**config.mk**
```make
export PLATFORM = ihp-sg13g2
export DESIGN_NAME = game_flow_controller_flat
export DESIGN_NICKNAME = d
export VERILOG_FILES = /design/src/rtl/game_flow_controller_pkg.sv /design/src/rtl/game_flow_controller_if.sv /design/src/rtl/game_flow_controller_key_debouncer.sv /design/src/rtl/game_flow_controller.sv /design/src/flat_wrapper.sv
export SDC_FILE = /design/constraint.sdc
export NUM_CORES = 1
export LEC_CHECK = 0
export BUFFER_PORTS_ARGS = -buffer_cell sg13g2_buf_4
export CELL_PAD_IN_SITES_DETAIL_PLACEMENT = 1
export CELL_PAD_IN_SITES_GLOBAL_PLACEMENT = 2
export CORE_MARGIN = 20
export CORE_UTILIZATION = 35
export CTS_CLUSTER_DIAMETER = 60
export CTS_CLUSTER_SIZE = 7
export DETAILED_ROUTE_END_ITERATION = 16
export HOLD_SLACK_MARGIN = 0.05
export MAX_ROUTING_LAYER = Metal4
export PLACE_DENSITY = 0.82
export SLEW_MARGIN = 40
export SYNTH_ARGS = -nofsm -noshare
export SYNTH_HDL_FRONTEND = slang
export SYNTH_SLANG_ARGS = --single-unit
```
**constraint.sdc**
```tcl
create_clock -name CLOCK_25 -period 1.72 [get_ports CLOCK_25]
set_input_delay 0.172 -clock CLOCK_25 [delete_from_list [all_inputs] [get_ports CLOCK_25]]
set_output_delay 0.172 -clock CLOCK_25 [all_outputs]
set_load 0.02 [all_outputs]
```
**src/rtl/game_flow_controller_pkg.sv**
```systemverilog
// Shared symbols for the Pong match sequencer: phase encodings,
// parameter defaults and the player colours shown on the winner overlay.
package game_flow_controller_pkg;

    typedef enum logic [2:0] {
        GFC_IDLE     = 3'd0,
        GFC_SERVE    = 3'd1,
        GFC_PLAY     = 3'd2,
        GFC_PAUSED   = 3'd3,
        GFC_POINT    = 3'd4,
        GFC_GAMEOVER = 3'd5
    } state_t;

    localparam int WIN_SCORE_DEF        = 7;
    localparam int POINT_HOLD_TICKS_DEF = 60;
    localparam int GAMEOVER_TICKS_DEF   = 180;
    localparam int DEBOUNCE_TICKS_DEF   = 4;

    localparam logic [2:0] PLAYER_1_COLOR = 3'b100;
    localparam logic [2:0] PLAYER_2_COLOR = 3'b001;

endpackage

```
**src/rtl/game_flow_controller_if.sv**
```systemverilog
// Bundle between the match sequencer and the rest of the image generator.
// master = sequencer side, slave = ball/paddle/score-render side.
interface game_flow_controller_if;

    logic       tick;
    logic       key_pause_n;
    logic       miss_p1;
    logic       miss_p2;
    logic       run_enable;
    logic       serve_request;
    logic       serve_side;
    logic [2:0] score_1;
    logic [2:0] score_2;
    logic [2:0] winner_color;
    logic [2:0] phase;

    modport master (
        input  tick, key_pause_n, miss_p1, miss_p2,
        output run_enable, serve_request, serve_side,
               score_1, score_2, winner_color, phase
    );

    modport slave (
        output tick, key_pause_n, miss_p1, miss_p2,
        input  run_enable, serve_request, serve_side,
               score_1, score_2, winner_color, phase
    );

endinterface

```
**src/rtl/game_flow_controller_key_debouncer.sv**
```systemverilog
// Key debouncer: 2-flop synchroniser, tick-based stability counter and a
// press strobe that is high on the tick where the debounced level falls.
module key_debouncer #(
    parameter int DEBOUNCE_TICKS = 4
) (
    input  logic clk,
    input  logic rst_n,
    input  logic tick,
    input  logic key_n,
    output logic press
);

    logic       sync_a;
    logic       sync_b;
    logic       level;
    logic [3:0] stable_cnt;
    logic       settle;

    // Synchronise the raw key on every clock; idle level is released (1).
    always_ff @(posedge clk or negedge rst_n) begin
        if (!rst_n) begin
            sync_a <= 1'b1;
            sync_b <= 1'b1;
        end else begin
            sync_a <= key_n;
            sync_b <= sync_a;
        end
    end

    // Last of the required consecutive ticks that sampled the new level.
    assign settle = tick && (sync_b != level) &&
                    (stable_cnt == 4'(DEBOUNCE_TICKS - 1));

    // Count consecutive differing ticks; any agreeing sample restarts it.
    always_ff @(posedge clk or negedge rst_n) begin
        if (!rst_n) begin
            level      <= 1'b1;
            stable_cnt <= 4'd0;
        end else if (tick) begin
            if (sync_b == level) begin
                stable_cnt <= 4'd0;
            end else if (settle) begin
                level      <= sync_b;
                stable_cnt <= 4'd0;
            end else begin
                stable_cnt <= stable_cnt + 4'd1;
            end
        end
    end

    // Level is still 1 while settling toward 0, so this marks the falling edge.
    assign press = settle && level;

endmodule

```
**src/rtl/game_flow_controller.sv**
```systemverilog
// Match-level sequencer for Pong: pause/serve/point/game-over flow, both
// scores and the winner colour. All state advances on the ball-clock tick.
module game_flow_controller
    import game_flow_controller_pkg::*;
#(
    parameter int WIN_SCORE        = WIN_SCORE_DEF,
    parameter int POINT_HOLD_TICKS = POINT_HOLD_TICKS_DEF,
    parameter int GAMEOVER_TICKS   = GAMEOVER_TICKS_DEF,
    parameter int DEBOUNCE_TICKS   = DEBOUNCE_TICKS_DEF
) (
    input logic                    CLOCK_25,
    input logic                    RESET_N,
    game_flow_controller_if.master bus
);

    state_t     state, state_nx;
    logic [2:0] score_1, score_1_nx, score_1_inc;
    logic [2:0] score_2, score_2_nx, score_2_inc;
    logic [2:0] winner, winner_nx;
    logic [7:0] hold_cnt, hold_cnt_nx;
    logic       serve_side, serve_side_nx;
    logic       serve_req, serve_req_nx;
    logic       pend1, pend2;
    logic       press;

    key_debouncer #(
        .DEBOUNCE_TICKS(DEBOUNCE_TICKS)
    ) u_pause_key (
        .clk  (CLOCK_25),
        .rst_n(RESET_N),
        .tick (bus.tick),
        .key_n(bus.key_pause_n),
        .press(press)
    );

    assign score_1_inc = score_1 + 3'd1;
    assign score_2_inc = score_2 + 3'd1;

    // Latch miss pulses between ticks; a tick consumes them unless a new pulse lands on it.
    always_ff @(posedge CLOCK_25 or negedge RESET_N) begin
        if (!RESET_N) begin
            pend1 <= 1'b0;
            pend2 <= 1'b0;
        end else begin
            pend1 <= bus.miss_p1 | (pend1 & ~bus.tick);
            pend2 <= bus.miss_p2 | (pend2 & ~bus.tick);
        end
    end

    // Register the sequencer state and everything it owns.
    always_ff @(posedge CLOCK_25 or negedge RESET_N) begin
        if (!RESET_N) begin
            state      <= GFC_IDLE;
            score_1    <= 3'd0;
            score_2    <= 3'd0;
            winner     <= 3'd0;
            hold_cnt   <= 8'd0;
            serve_side <= 1'b0;
            serve_req  <= 1'b0;
        end else begin
            state      <= state_nx;
            score_1    <= score_1_nx;
            score_2    <= score_2_nx;
            winner     <= winner_nx;
            hold_cnt   <= hold_cnt_nx;
            serve_side <= serve_side_nx;
            serve_req  <= serve_req_nx;
        end
    end

    // Next-state rules, evaluated only on tick clocks.
    always_comb begin
        state_nx      = state;
        score_1_nx    = score_1;
        score_2_nx    = score_2;
        winner_nx     = winner;
        hold_cnt_nx   = hold_cnt;
        serve_side_nx = serve_side;
        serve_req_nx  = 1'b0;
        if (bus.tick) begin
            case (state)
                GFC_IDLE: begin
                    if (press) begin
                        state_nx  = GFC_SERVE;
                        winner_nx = 3'd0;
                    end
                end
                GFC_SERVE: begin
                    serve_req_nx = 1'b1;
                    state_nx     = GFC_PLAY;
                end
                GFC_PLAY: begin
                    // A miss outranks a press; the press is simply dropped.
                    if (pend1 && pend2) begin
                        hold_cnt_nx = 8'd0;
                        state_nx    = GFC_POINT;
                    end else if (pend1) begin
                        score_2_nx    = score_2_inc;
                        serve_side_nx = 1'b1;
                        hold_cnt_nx   = 8'd0;
                        if (score_2_inc == 3'(WIN_SCORE)) begin
                            winner_nx = PLAYER_2_COLOR;
                            state_nx  = GFC_GAMEOVER;
                        end else begin
                            state_nx  = GFC_POINT;
                        end
                    end else if (pend2) begin
                        score_1_nx    = score_1_inc;
                        serve_side_nx = 1'b0;
                        hold_cnt_nx   = 8'd0;
                        if (score_1_inc == 3'(WIN_SCORE)) begin
                            winner_nx = PLAYER_1_COLOR;
                            state_nx  = GFC_GAMEOVER;
                        end else begin
                            state_nx  = GFC_POINT;
                        end
                    end else if (press) begin
                        state_nx = GFC_PAUSED;
                    end
                end
                GFC_PAUSED: begin
                    if (press) begin
                        state_nx = GFC_PLAY;
                    end
                end
                GFC_POINT: begin
                    if (hold_cnt == 8'(POINT_HOLD_TICKS - 1)) begin
                        state_nx = GFC_SERVE;
                    end else begin
                        hold_cnt_nx = hold_cnt + 8'd1;
                    end
                end
                GFC_GAMEOVER: begin
                    if (hold_cnt == 8'(GAMEOVER_TICKS - 1)) begin
                        score_1_nx    = 3'd0;
                        score_2_nx    = 3'd0;
                        serve_side_nx = 1'b0;
                        state_nx      = GFC_IDLE;
                    end else begin
                        hold_cnt_nx = hold_cnt + 8'd1;
                    end
                end
                default: begin
                    state_nx = GFC_IDLE;
                end
            endcase
        end
    end

    assign bus.run_enable    = (state == GFC_PLAY);
    assign bus.phase         = state;
    assign bus.serve_request = serve_req;
    assign bus.serve_side    = serve_side;
    assign bus.score_1       = score_1;
    assign bus.score_2       = score_2;
    assign bus.winner_color  = winner;

endmodule

```
**src/flat_wrapper.sv**
```systemverilog
// flat-port wrapper written by rule: the top's interface ports become plain ports
module game_flow_controller_flat import game_flow_controller_pkg::*;
#(
    parameter int WIN_SCORE        = WIN_SCORE_DEF,
    parameter int POINT_HOLD_TICKS = POINT_HOLD_TICKS_DEF,
    parameter int GAMEOVER_TICKS   = GAMEOVER_TICKS_DEF,
    parameter int DEBOUNCE_TICKS   = DEBOUNCE_TICKS_DEF
)
  (CLOCK_25, RESET_N, bus_tick, bus_key_pause_n, bus_miss_p1, bus_miss_p2, bus_run_enable, bus_serve_request, bus_serve_side, bus_score_1, bus_score_2, bus_winner_color, bus_phase);
  game_flow_controller_if bus_i ();
  input logic CLOCK_25;
  input logic RESET_N;
  input wire logic [$bits(bus_i.tick)-1:0] bus_tick;
  input wire logic [$bits(bus_i.key_pause_n)-1:0] bus_key_pause_n;
  input wire logic [$bits(bus_i.miss_p1)-1:0] bus_miss_p1;
  input wire logic [$bits(bus_i.miss_p2)-1:0] bus_miss_p2;
  output wire logic [$bits(bus_i.run_enable)-1:0] bus_run_enable;
  output wire logic [$bits(bus_i.serve_request)-1:0] bus_serve_request;
  output wire logic [$bits(bus_i.serve_side)-1:0] bus_serve_side;
  output wire logic [$bits(bus_i.score_1)-1:0] bus_score_1;
  output wire logic [$bits(bus_i.score_2)-1:0] bus_score_2;
  output wire logic [$bits(bus_i.winner_color)-1:0] bus_winner_color;
  output wire logic [$bits(bus_i.phase)-1:0] bus_phase;
  assign bus_i.tick = bus_tick;
  assign bus_i.key_pause_n = bus_key_pause_n;
  assign bus_i.miss_p1 = bus_miss_p1;
  assign bus_i.miss_p2 = bus_miss_p2;
  assign bus_run_enable = bus_i.run_enable;
  assign bus_serve_request = bus_i.serve_request;
  assign bus_serve_side = bus_i.serve_side;
  assign bus_score_1 = bus_i.score_1;
  assign bus_score_2 = bus_i.score_2;
  assign bus_winner_color = bus_i.winner_color;
  assign bus_phase = bus_i.phase;
  game_flow_controller #(.WIN_SCORE(WIN_SCORE), .POINT_HOLD_TICKS(POINT_HOLD_TICKS), .GAMEOVER_TICKS(GAMEOVER_TICKS), .DEBOUNCE_TICKS(DEBOUNCE_TICKS)) u_core (.CLOCK_25(CLOCK_25), .RESET_N(RESET_N), .bus(bus_i));
endmodule
```
==> results of run 1 <==
## synthesized netlist by cell type (2+ instances only)
| cell | number |
|---|---|
| sg13g2_xnor2_1 | 2 |
| sg13g2_mux2_1 | 7 |
| sg13g2_nand3_1 | 9 |
| sg13g2_buf_1 | 3 |
| sg13g2_or3_1 | 2 |
| sg13g2_buf_8 | 2 |
| sg13g2_nand3b_1 | 6 |
| sg13g2_nor3_1 | 6 |
| sg13g2_nand2_1 | 12 |
| sg13g2_and3_1 | 3 |
| sg13g2_inv_1 | 16 |
| sg13g2_or2_1 | 2 |
| sg13g2_and2_1 | 3 |
| sg13g2_a21o_1 | 7 |
| sg13g2_nor2b_1 | 4 |
| sg13g2_o21ai_1 | 15 |
| sg13g2_nor4_2 | 6 |
| sg13g2_nand4_1 | 4 |
| sg13g2_a21oi_2 | 2 |
| sg13g2_nor4_1 | 3 |
| sg13g2_nor2_1 | 17 |
| sg13g2_dfrbpq_1 | 30 |
| sg13g2_a21oi_1 | 7 |
| sg13g2_nand2b_1 | 8 |
## per-layer routing
metal / share of wire / global-route usage / up-vias
Metal1: - / - / 734
Metal2: 0.52 / 0.122 / 614
Metal3: 0.47 / 0.0784 / 12
Metal4: 0.011 / 0.000268 / 0
Metal5: 0 / - / -
## power by group
part           switching (mW)  total (mW)  internal (mW)
Clock                   0.171       0.365          0.194
Combinational           0.384       0.756          0.372
Sequential              0.140        1.36           1.22
## state kept, by name, indices dropped and copies added (netlist names), 2 cells and up
register,count
u_core.bus.score_2,3
u_core.bus.score_1,3
u_core.u_pause_key.stable_cnt,4
u_core.bus.winner_color,2
u_core.bus.phase,3
u_core.hold_cnt,8
## through the flow
stage	util	std cells	area (um^2)	power (mW)
4_1_cts	0.412	219	3480	2.51
6_report	0.414	220	3500	2.48
2_1_floorplan	-	185	3070	1.88
3_5_place_dp	0.395	208	3340	2.13
5_1_grt	0.414	220	3500	2.63
3_3_place_gp	0.395	208	3340	2.12
## cell type report
cell class,instances,area [um^2]
clock buffers,9,131
clock inverters,2,10.9
fillers,606,4950
inverters,16,87.1
multi-input cells,132,1430
flip-flops and latches,30,1470
tie cells,1,7.26
repair buffers,30,367
## worst paths after layout
check                                               startpoint                                  end  slack, ps  cells past startpoint
setup / recovery               u_core.bus.phase[2]$_DFFE_PN0P_       u_core.hold_cnt[5]$_DFFE_PN0P_        440                      5
hold / removal                                     bus_miss_p1               u_core.pend1$_DFF_PN0_        110                      2
setup reg to reg               u_core.bus.phase[2]$_DFFE_PN0P_       u_core.hold_cnt[5]$_DFFE_PN0P_        440                      5
hold reg to reg            u_core.u_pause_key.sync_a$_DFF_PN1_  u_core.u_pause_key.sync_b$_DFF_PN1_        200                      0
max in group asynchronous                              RESET_N      u_core.bus.phase[0]$_DFFE_PN0P_       1240                      2
min in group asynchronous                              RESET_N       u_core.hold_cnt[5]$_DFFE_PN0P_        170                      1
## logic make-up after synthesis
| kind of cell | synth area share |
|---|---|
| AO/OA/AOI/OAI | 0.112 |
| XOR/XNOR | 0.0142 |
| buffers and inverters | 0.0538 |
| flip-flops | 0.479 |
| multiplexers | 0.0479 |
| other | 0.00237 |
| AND/OR/NAND/NOR | 0.291 |
## worst reg2reg max path, stage by stage, from the launching register on
cell             delay [ps]
sg13g2_dfrbpq_1         260
sg13g2_nor2b_1          220
sg13g2_nand2_1          180
sg13g2_a21oi_2          170
sg13g2_nand4_1          170
sg13g2_mux2_1           170
## repair_timing
action	4_1_cts	5_1_grt
endpoints found under the hold margin	0	1
resized for setup	0	0
hold buffers	0	1
==> impl_metrics.env, run 1 <==
export IMPL_critical_path_class="reg2reg"
export IMPL_vdd_ir_drop_worst_v=0.00525
export IMPL_ctsHtreeMaxLevel=3
export IMPL_synth_seq_cells=30
export IMPL_tritoncts_num_sinks=30
export IMPL_max_cap_violations=0
export IMPL_wire_per_inst_um=26.2
export IMPL_cts_clk_slew_worst_paths_ps=40
export IMPL_timing_critical_path_from_type="flip-flop"
export IMPL_portBuffers=19
export IMPL_numCtsBuffers=9
export IMPL_drc=0
export IMPL_yosys_area_top_type_share=0.479
export IMPL_drt_pass1_iterations=4
export IMPL_synth_sequential_area_ratio=0.479
export IMPL_design_portCount=21
export IMPL_fin_hold_ws_ps=106
export IMPL_worst_slew_margin_rel=0.856
export IMPL_commonest_cells_after_routing_fill_and_taps_aside="sg13g2_dfrbpq_1 (30), sg13g2_buf_4 (28), sg13g2_inv_1 (18)"
export IMPL_ys_warn_count=1
export IMPL_worst_clock_skew_ps=3.29
export IMPL_cell_count_after_synthesis=185
export IMPL_post_synth_instance_area_mm2=0.00307
export IMPL_core_rowCount=24
export IMPL_clock_latency_on_the_worst_skew_pair_ps=220
export IMPL_dpl_hpwl_mm=4.37
export IMPL_fin_tns_setup_ps=0
export IMPL_grt_overflow_total=0
export IMPL_cts_tree="done"
export IMPL_timing_critical_path_cells="nor2b_1, nand2_1, a21oi_2, nand4_1, mux2_1"
export IMPL_synth_fp_nets=191
export IMPL_synth_cell_type_count=33
export IMPL_drt_antenna_violating_nets=0
export IMPL_die_h_um=134
export IMPL_clock_fmax_mhz=784
export IMPL_fanout_violations=0
export IMPL_max_fanout_on_critical_path=6
export IMPL_die_area_mm2=0.0179
export IMPL_drt_iter0_drc=57
export IMPL_grt_first_pass_wirelength_mm=9.35
export IMPL_worstMarginPinSlew_ps=360
export IMPL_netlist_top_cells_area="sg13g2_dfrbpq_1 (48%), sg13g2_o21ai_1 (4.4%), sg13g2_nor4_2 (4.3%)"
export IMPL_grt_setup_unrepaired="false"
export IMPL_synth_avg_cell_area_um2=16.6
export IMPL_cts_root_to_sink_buffers=2
export IMPL_final_max_slew_violation_count=0
export IMPL_clock_tree_root_cell="sg13g2_buf_4"
export IMPL_drive_gt1_frac=0.182
export IMPL_tapcell_inserted=0
export IMPL_via_per_inst=6.18
export IMPL_grt_pass1_vias=1511
export IMPL_critical_path_slowest_cell="sg13g2_dfrbpq_1"
export IMPL_critical_path_data_required_time_ps=1830
export IMPL_core_region_area_mm2=0.00845
export IMPL_routed_wl_metal4_um=63
export IMPL_total_power_per_unit_cell_area_mw_per_mm2=709
export IMPL_worst_case_setup_slack_after_placement_ps=456
export IMPL_cellLeakagePower_nw=304
export IMPL_path_delay_family="simple AND/OR/NAND/NOR gates"
export IMPL_timing_critical_path_to_type="flip-flop"
export IMPL_nNetsFinal=226
export IMPL_placer_s_final_routability_congestion_estimate=0.590
export IMPL_fp_dieW_um=134
export IMPL_status="completed"
export IMPL_min_period_ps=1280
export IMPL_totalWireLength_mm=5.76
export IMPL_report_final_hold_viol_count=0
export IMPL_detailroute_wirelength_metal3_mm=2.71
export IMPL_diodes=0
export IMPL_setup_viol_count_final=0
export IMPL_track_usage=0.0682
export IMPL_initial_core_util=0.363
export IMPL_metal2Wirelength_mm=2.99
export IMPL_critical_path_n_buffers_inverters=0
export IMPL_crit_arrival_ps=1380
export IMPL_critPathMaxStageDelay_ps=260
export IMPL_initial_antenna_violation_count=0
export IMPL_cts_post_setup_buffers_inserted=0
export IMPL_hp_class="in2reg"
export IMPL_ys_dominant_reg_cell="sg13g2_dfrbpq_1"
export IMPL_synth_largest_area_cell="sg13g2_dfrbpq_1"
export IMPL_maximum_number_of_pins_on_one_net_before_global_route_repair=9
export IMPL_syn2layout_area_growth_pct=14.0
export IMPL_layout_cells_most_common="sg13g2_dfrbpq_1"
export IMPL_final_critical_path_setup_slack_ps=444
export IMPL_final_period_utilization=0.742
export IMPL_vias=1360
Note: power is estimated with default switching activity, not from simulation.
==> run 2, diff against run 1 <==
Settings changed: PLACE_DENSITY 0.82 to 0.85.
Clock period 1.72 ns to 1 ns, I/O delays scaled along.
==> impl_metrics.env, run 2 (synthesized netlist as in run 1, its figures left out) <==
export IMPL_track_usage=0.0775
export IMPL_commonest_cells_after_routing_fill_and_taps_aside="sg13g2_buf_1 (65), sg13g2_buf_4 (28), sg13g2_dfrbpq_1 (23)"
export IMPL_utilization=0.503
export IMPL_drt_pass1_iterations=4
export IMPL_max_cap_violations=0
export IMPL_placement_cell_area_mm2=0.00374
export IMPL_portBuffers=19
export IMPL_setup_viol_count_final=16
export IMPL_crit_arrival_ps=1200
export IMPL_die_h_um=134
export IMPL_dpl_hpwl_mm=5.12
export IMPL_grt_overflow_total=0
export IMPL_ff_latch_area_mm2=0.00148
export IMPL_grt_first_pass_wirelength_mm=10.9
export IMPL_fanout_violations=0
export IMPL_tapcell_inserted=0
export IMPL_tritoncts_num_sinks=30
export IMPL_core_rowCount=24
export IMPL_grt_setup_unrepaired="true"
export IMPL_drt_antenna_violating_nets=0
export IMPL_status="complete, but fails checks"
export IMPL_numCtsBuffers=9
export IMPL_cts_root_to_sink_buffers=2
export IMPL_grt_pass1_vias=1744
export IMPL_cts_clk_slew_worst_paths_ps=40
export IMPL_cts_tree="done"
export IMPL_layout_cells_most_common="sg13g2_buf_1"
export IMPL_hp_class="in2async"
export IMPL_fp_dieW_um=134
export IMPL_drive_gt1_frac=0.255
export IMPL_die_area_mm2=0.0179
export IMPL_drc=0
export IMPL_drt_iter0_drc=60
export IMPL_maximum_number_of_pins_on_one_net_before_global_route_repair=9
export IMPL_fin_tns_setup_ps=-601
export IMPL_combined_area_of_the_multi_input_logic_cells_mm2=0.00147
export IMPL_vdd_ir_drop_worst_v=0.00875
export IMPL_core_region_area_mm2=0.00845
export IMPL_nNetsFinal=299
export IMPL_failed_checks="setup timing"
export IMPL_clock_latency_on_the_worst_skew_pair_ps=230
export IMPL_vias=1613
export IMPL_timing_critical_path_from_type="flip-flop"
export IMPL_min_period_ps=1090
export IMPL_totalWireLength_mm=6.84
export IMPL_total_power_per_unit_cell_area_mw_per_mm2=1160
export IMPL_initial_antenna_violation_count=0
export IMPL_ctsHtreeMaxLevel=3
export IMPL_placer_s_final_routability_congestion_estimate=0.591
export IMPL_power_mw=4.94
export IMPL_regMostFlops="u_core.hold_cnt"
export IMPL_max_fanout_on_critical_path=5
export IMPL_diodes=0
export IMPL_worst_slew_margin_rel=0.910
export IMPL_timing_critical_path_to_type="flip-flop"
export IMPL_cellLeakagePower_nw=254
export IMPL_final_max_slew_violation_count=0
export IMPL_via_per_inst=5.41
export IMPL_clock_tree_root_cell="sg13g2_buf_4"
export IMPL_critical_path_data_required_time_ps=1110
export IMPL_wire_per_inst_um=23.0
export IMPL_finish_instance_area_mm2=0.00425
export IMPL_design_portCount=21
export IMPL_clock_fmax_mhz=919
export IMPL_biggestRegsByFlops="u_core.hold_cnt (8), u_core.u_pause_key.stable_cnt (4)"
export IMPL_critical_path_class="reg2reg"
export IMPL_final_critical_path_setup_slack_ps=-88.0
export IMPL_worstMarginPinSlew_ps=227
export IMPL_final_period_utilization=1.09
export IMPL_initial_core_util=0.363
export IMPL_final_fill_count=618
export IMPL_worst_clock_skew_ps=5.98
export IMPL_syn2layout_area_growth_pct=38.4
export IMPL_report_final_hold_viol_count=0
export IMPL_largest_register_ffs=8
## run 2: changes by cell type in the layout (fill, tap and decap cells not counted), moves of 5 or more
cell and delta:
sg13g2_buf_1 +56, sg13g2_dfrbpq_2 +7, sg13g2_buf_2 +15, sg13g2_buf_8 +5, sg13g2_dfrbpq_1 -7
## run 2: area by class of cell
| class | instances | share of cell area |
|---|---|---|
| sequential | 30 | 0.349 |
| multi-input combinational | 132 | 0.346 |
| timing repair buffer | 103 | 0.241 |
| clock buffer | 14 | 0.0393 |
| inverter | 16 | 0.0205 |
| clock inverter | 2 | 0.00256 |
| tie | 1 | 0.00171 |
## run 2: per-stage QoR
stage | hold WS (ps) | cells | setup slack [ps]
floorplan | 151 | 185 | -39.0
global placement | 185 | 257 | -51.1
detailed placement | 189 | 257 | -80.2
CTS | 80.6 | 288 | -91.3
global route | 67.0 | 298 | -169
finish | 86.3 | 298 | -88.0
## run 2: per-layer routing
| metal | track usage | share of wire | vias to the layer above | wire length [um] |
|---|---|---|---|---|
| Metal5 | - | 0 | - | 0 |
| Metal4 | 0.00268 | 0.015 | 0 | 106 |
| Metal3 | 0.0822 | 0.40 | 18 | 2710 |
| Metal2 | 0.146 | 0.59 | 709 | 4030 |
| Metal1 | - | - | 886 | - |
## run 2: power breakdown
part / total, mW / switching (mW) / internal [mW]
logic: 1.96 / 0.949 / 1.01
registers: 2.26 / 0.149 / 2.11
clock network: 0.718 / 0.327 / 0.391
total: 4.94 / 1.42 / 3.51
## run 2: final timing paths
| check | startpoint | endpoint | slack (ps) | depth (start not counted) |
|---|---|---|---|---|
| worst max register to register | u_core.bus.phase[0]$_DFFE_PN0P_ | u_core.bus.phase[1]$_DFFE_PN0P_ | -90 | 5 |
| max in group asynchronous | RESET_N | u_core.bus.score_1[1]$_DFFE_PN0P_ | 610 | 2 |
| worst min-delay path | RESET_N | u_core.u_pause_key.sync_a$_DFF_PN1_ | 90 | 1 |
| worst min register to register | u_core.u_pause_key.sync_a$_DFF_PN1_ | u_core.u_pause_key.sync_b$_DFF_PN1_ | 200 | 0 |
| worst max-delay path | u_core.bus.phase[0]$_DFFE_PN0P_ | u_core.bus.phase[1]$_DFFE_PN0P_ | -90 | 5 |
| min in group CLOCK_25 | u_core.u_pause_key.sync_a$_DFF_PN1_ | u_core.u_pause_key.sync_b$_DFF_PN1_ | 200 | 0 |
## run 2: critical path, cell delays in order (launching register included)
cell and delay [ps]:
sg13g2_dfrbpq_2 210, sg13g2_buf_1 140, sg13g2_nor2b_2 130, sg13g2_or4_1 250
sg13g2_and4_2 130, sg13g2_or3_1 120
## run 2: timing repair
item | in CTS | in global routing
hold buffers | 3 | 0
endpoints found under the setup margin | 12 | 21
setup buffers | 13 | 11
cloned | 0 | 0
hold endpoints to repair | 3 | 0
pin swaps | 17 | 9
resized for setup | 12 | 12
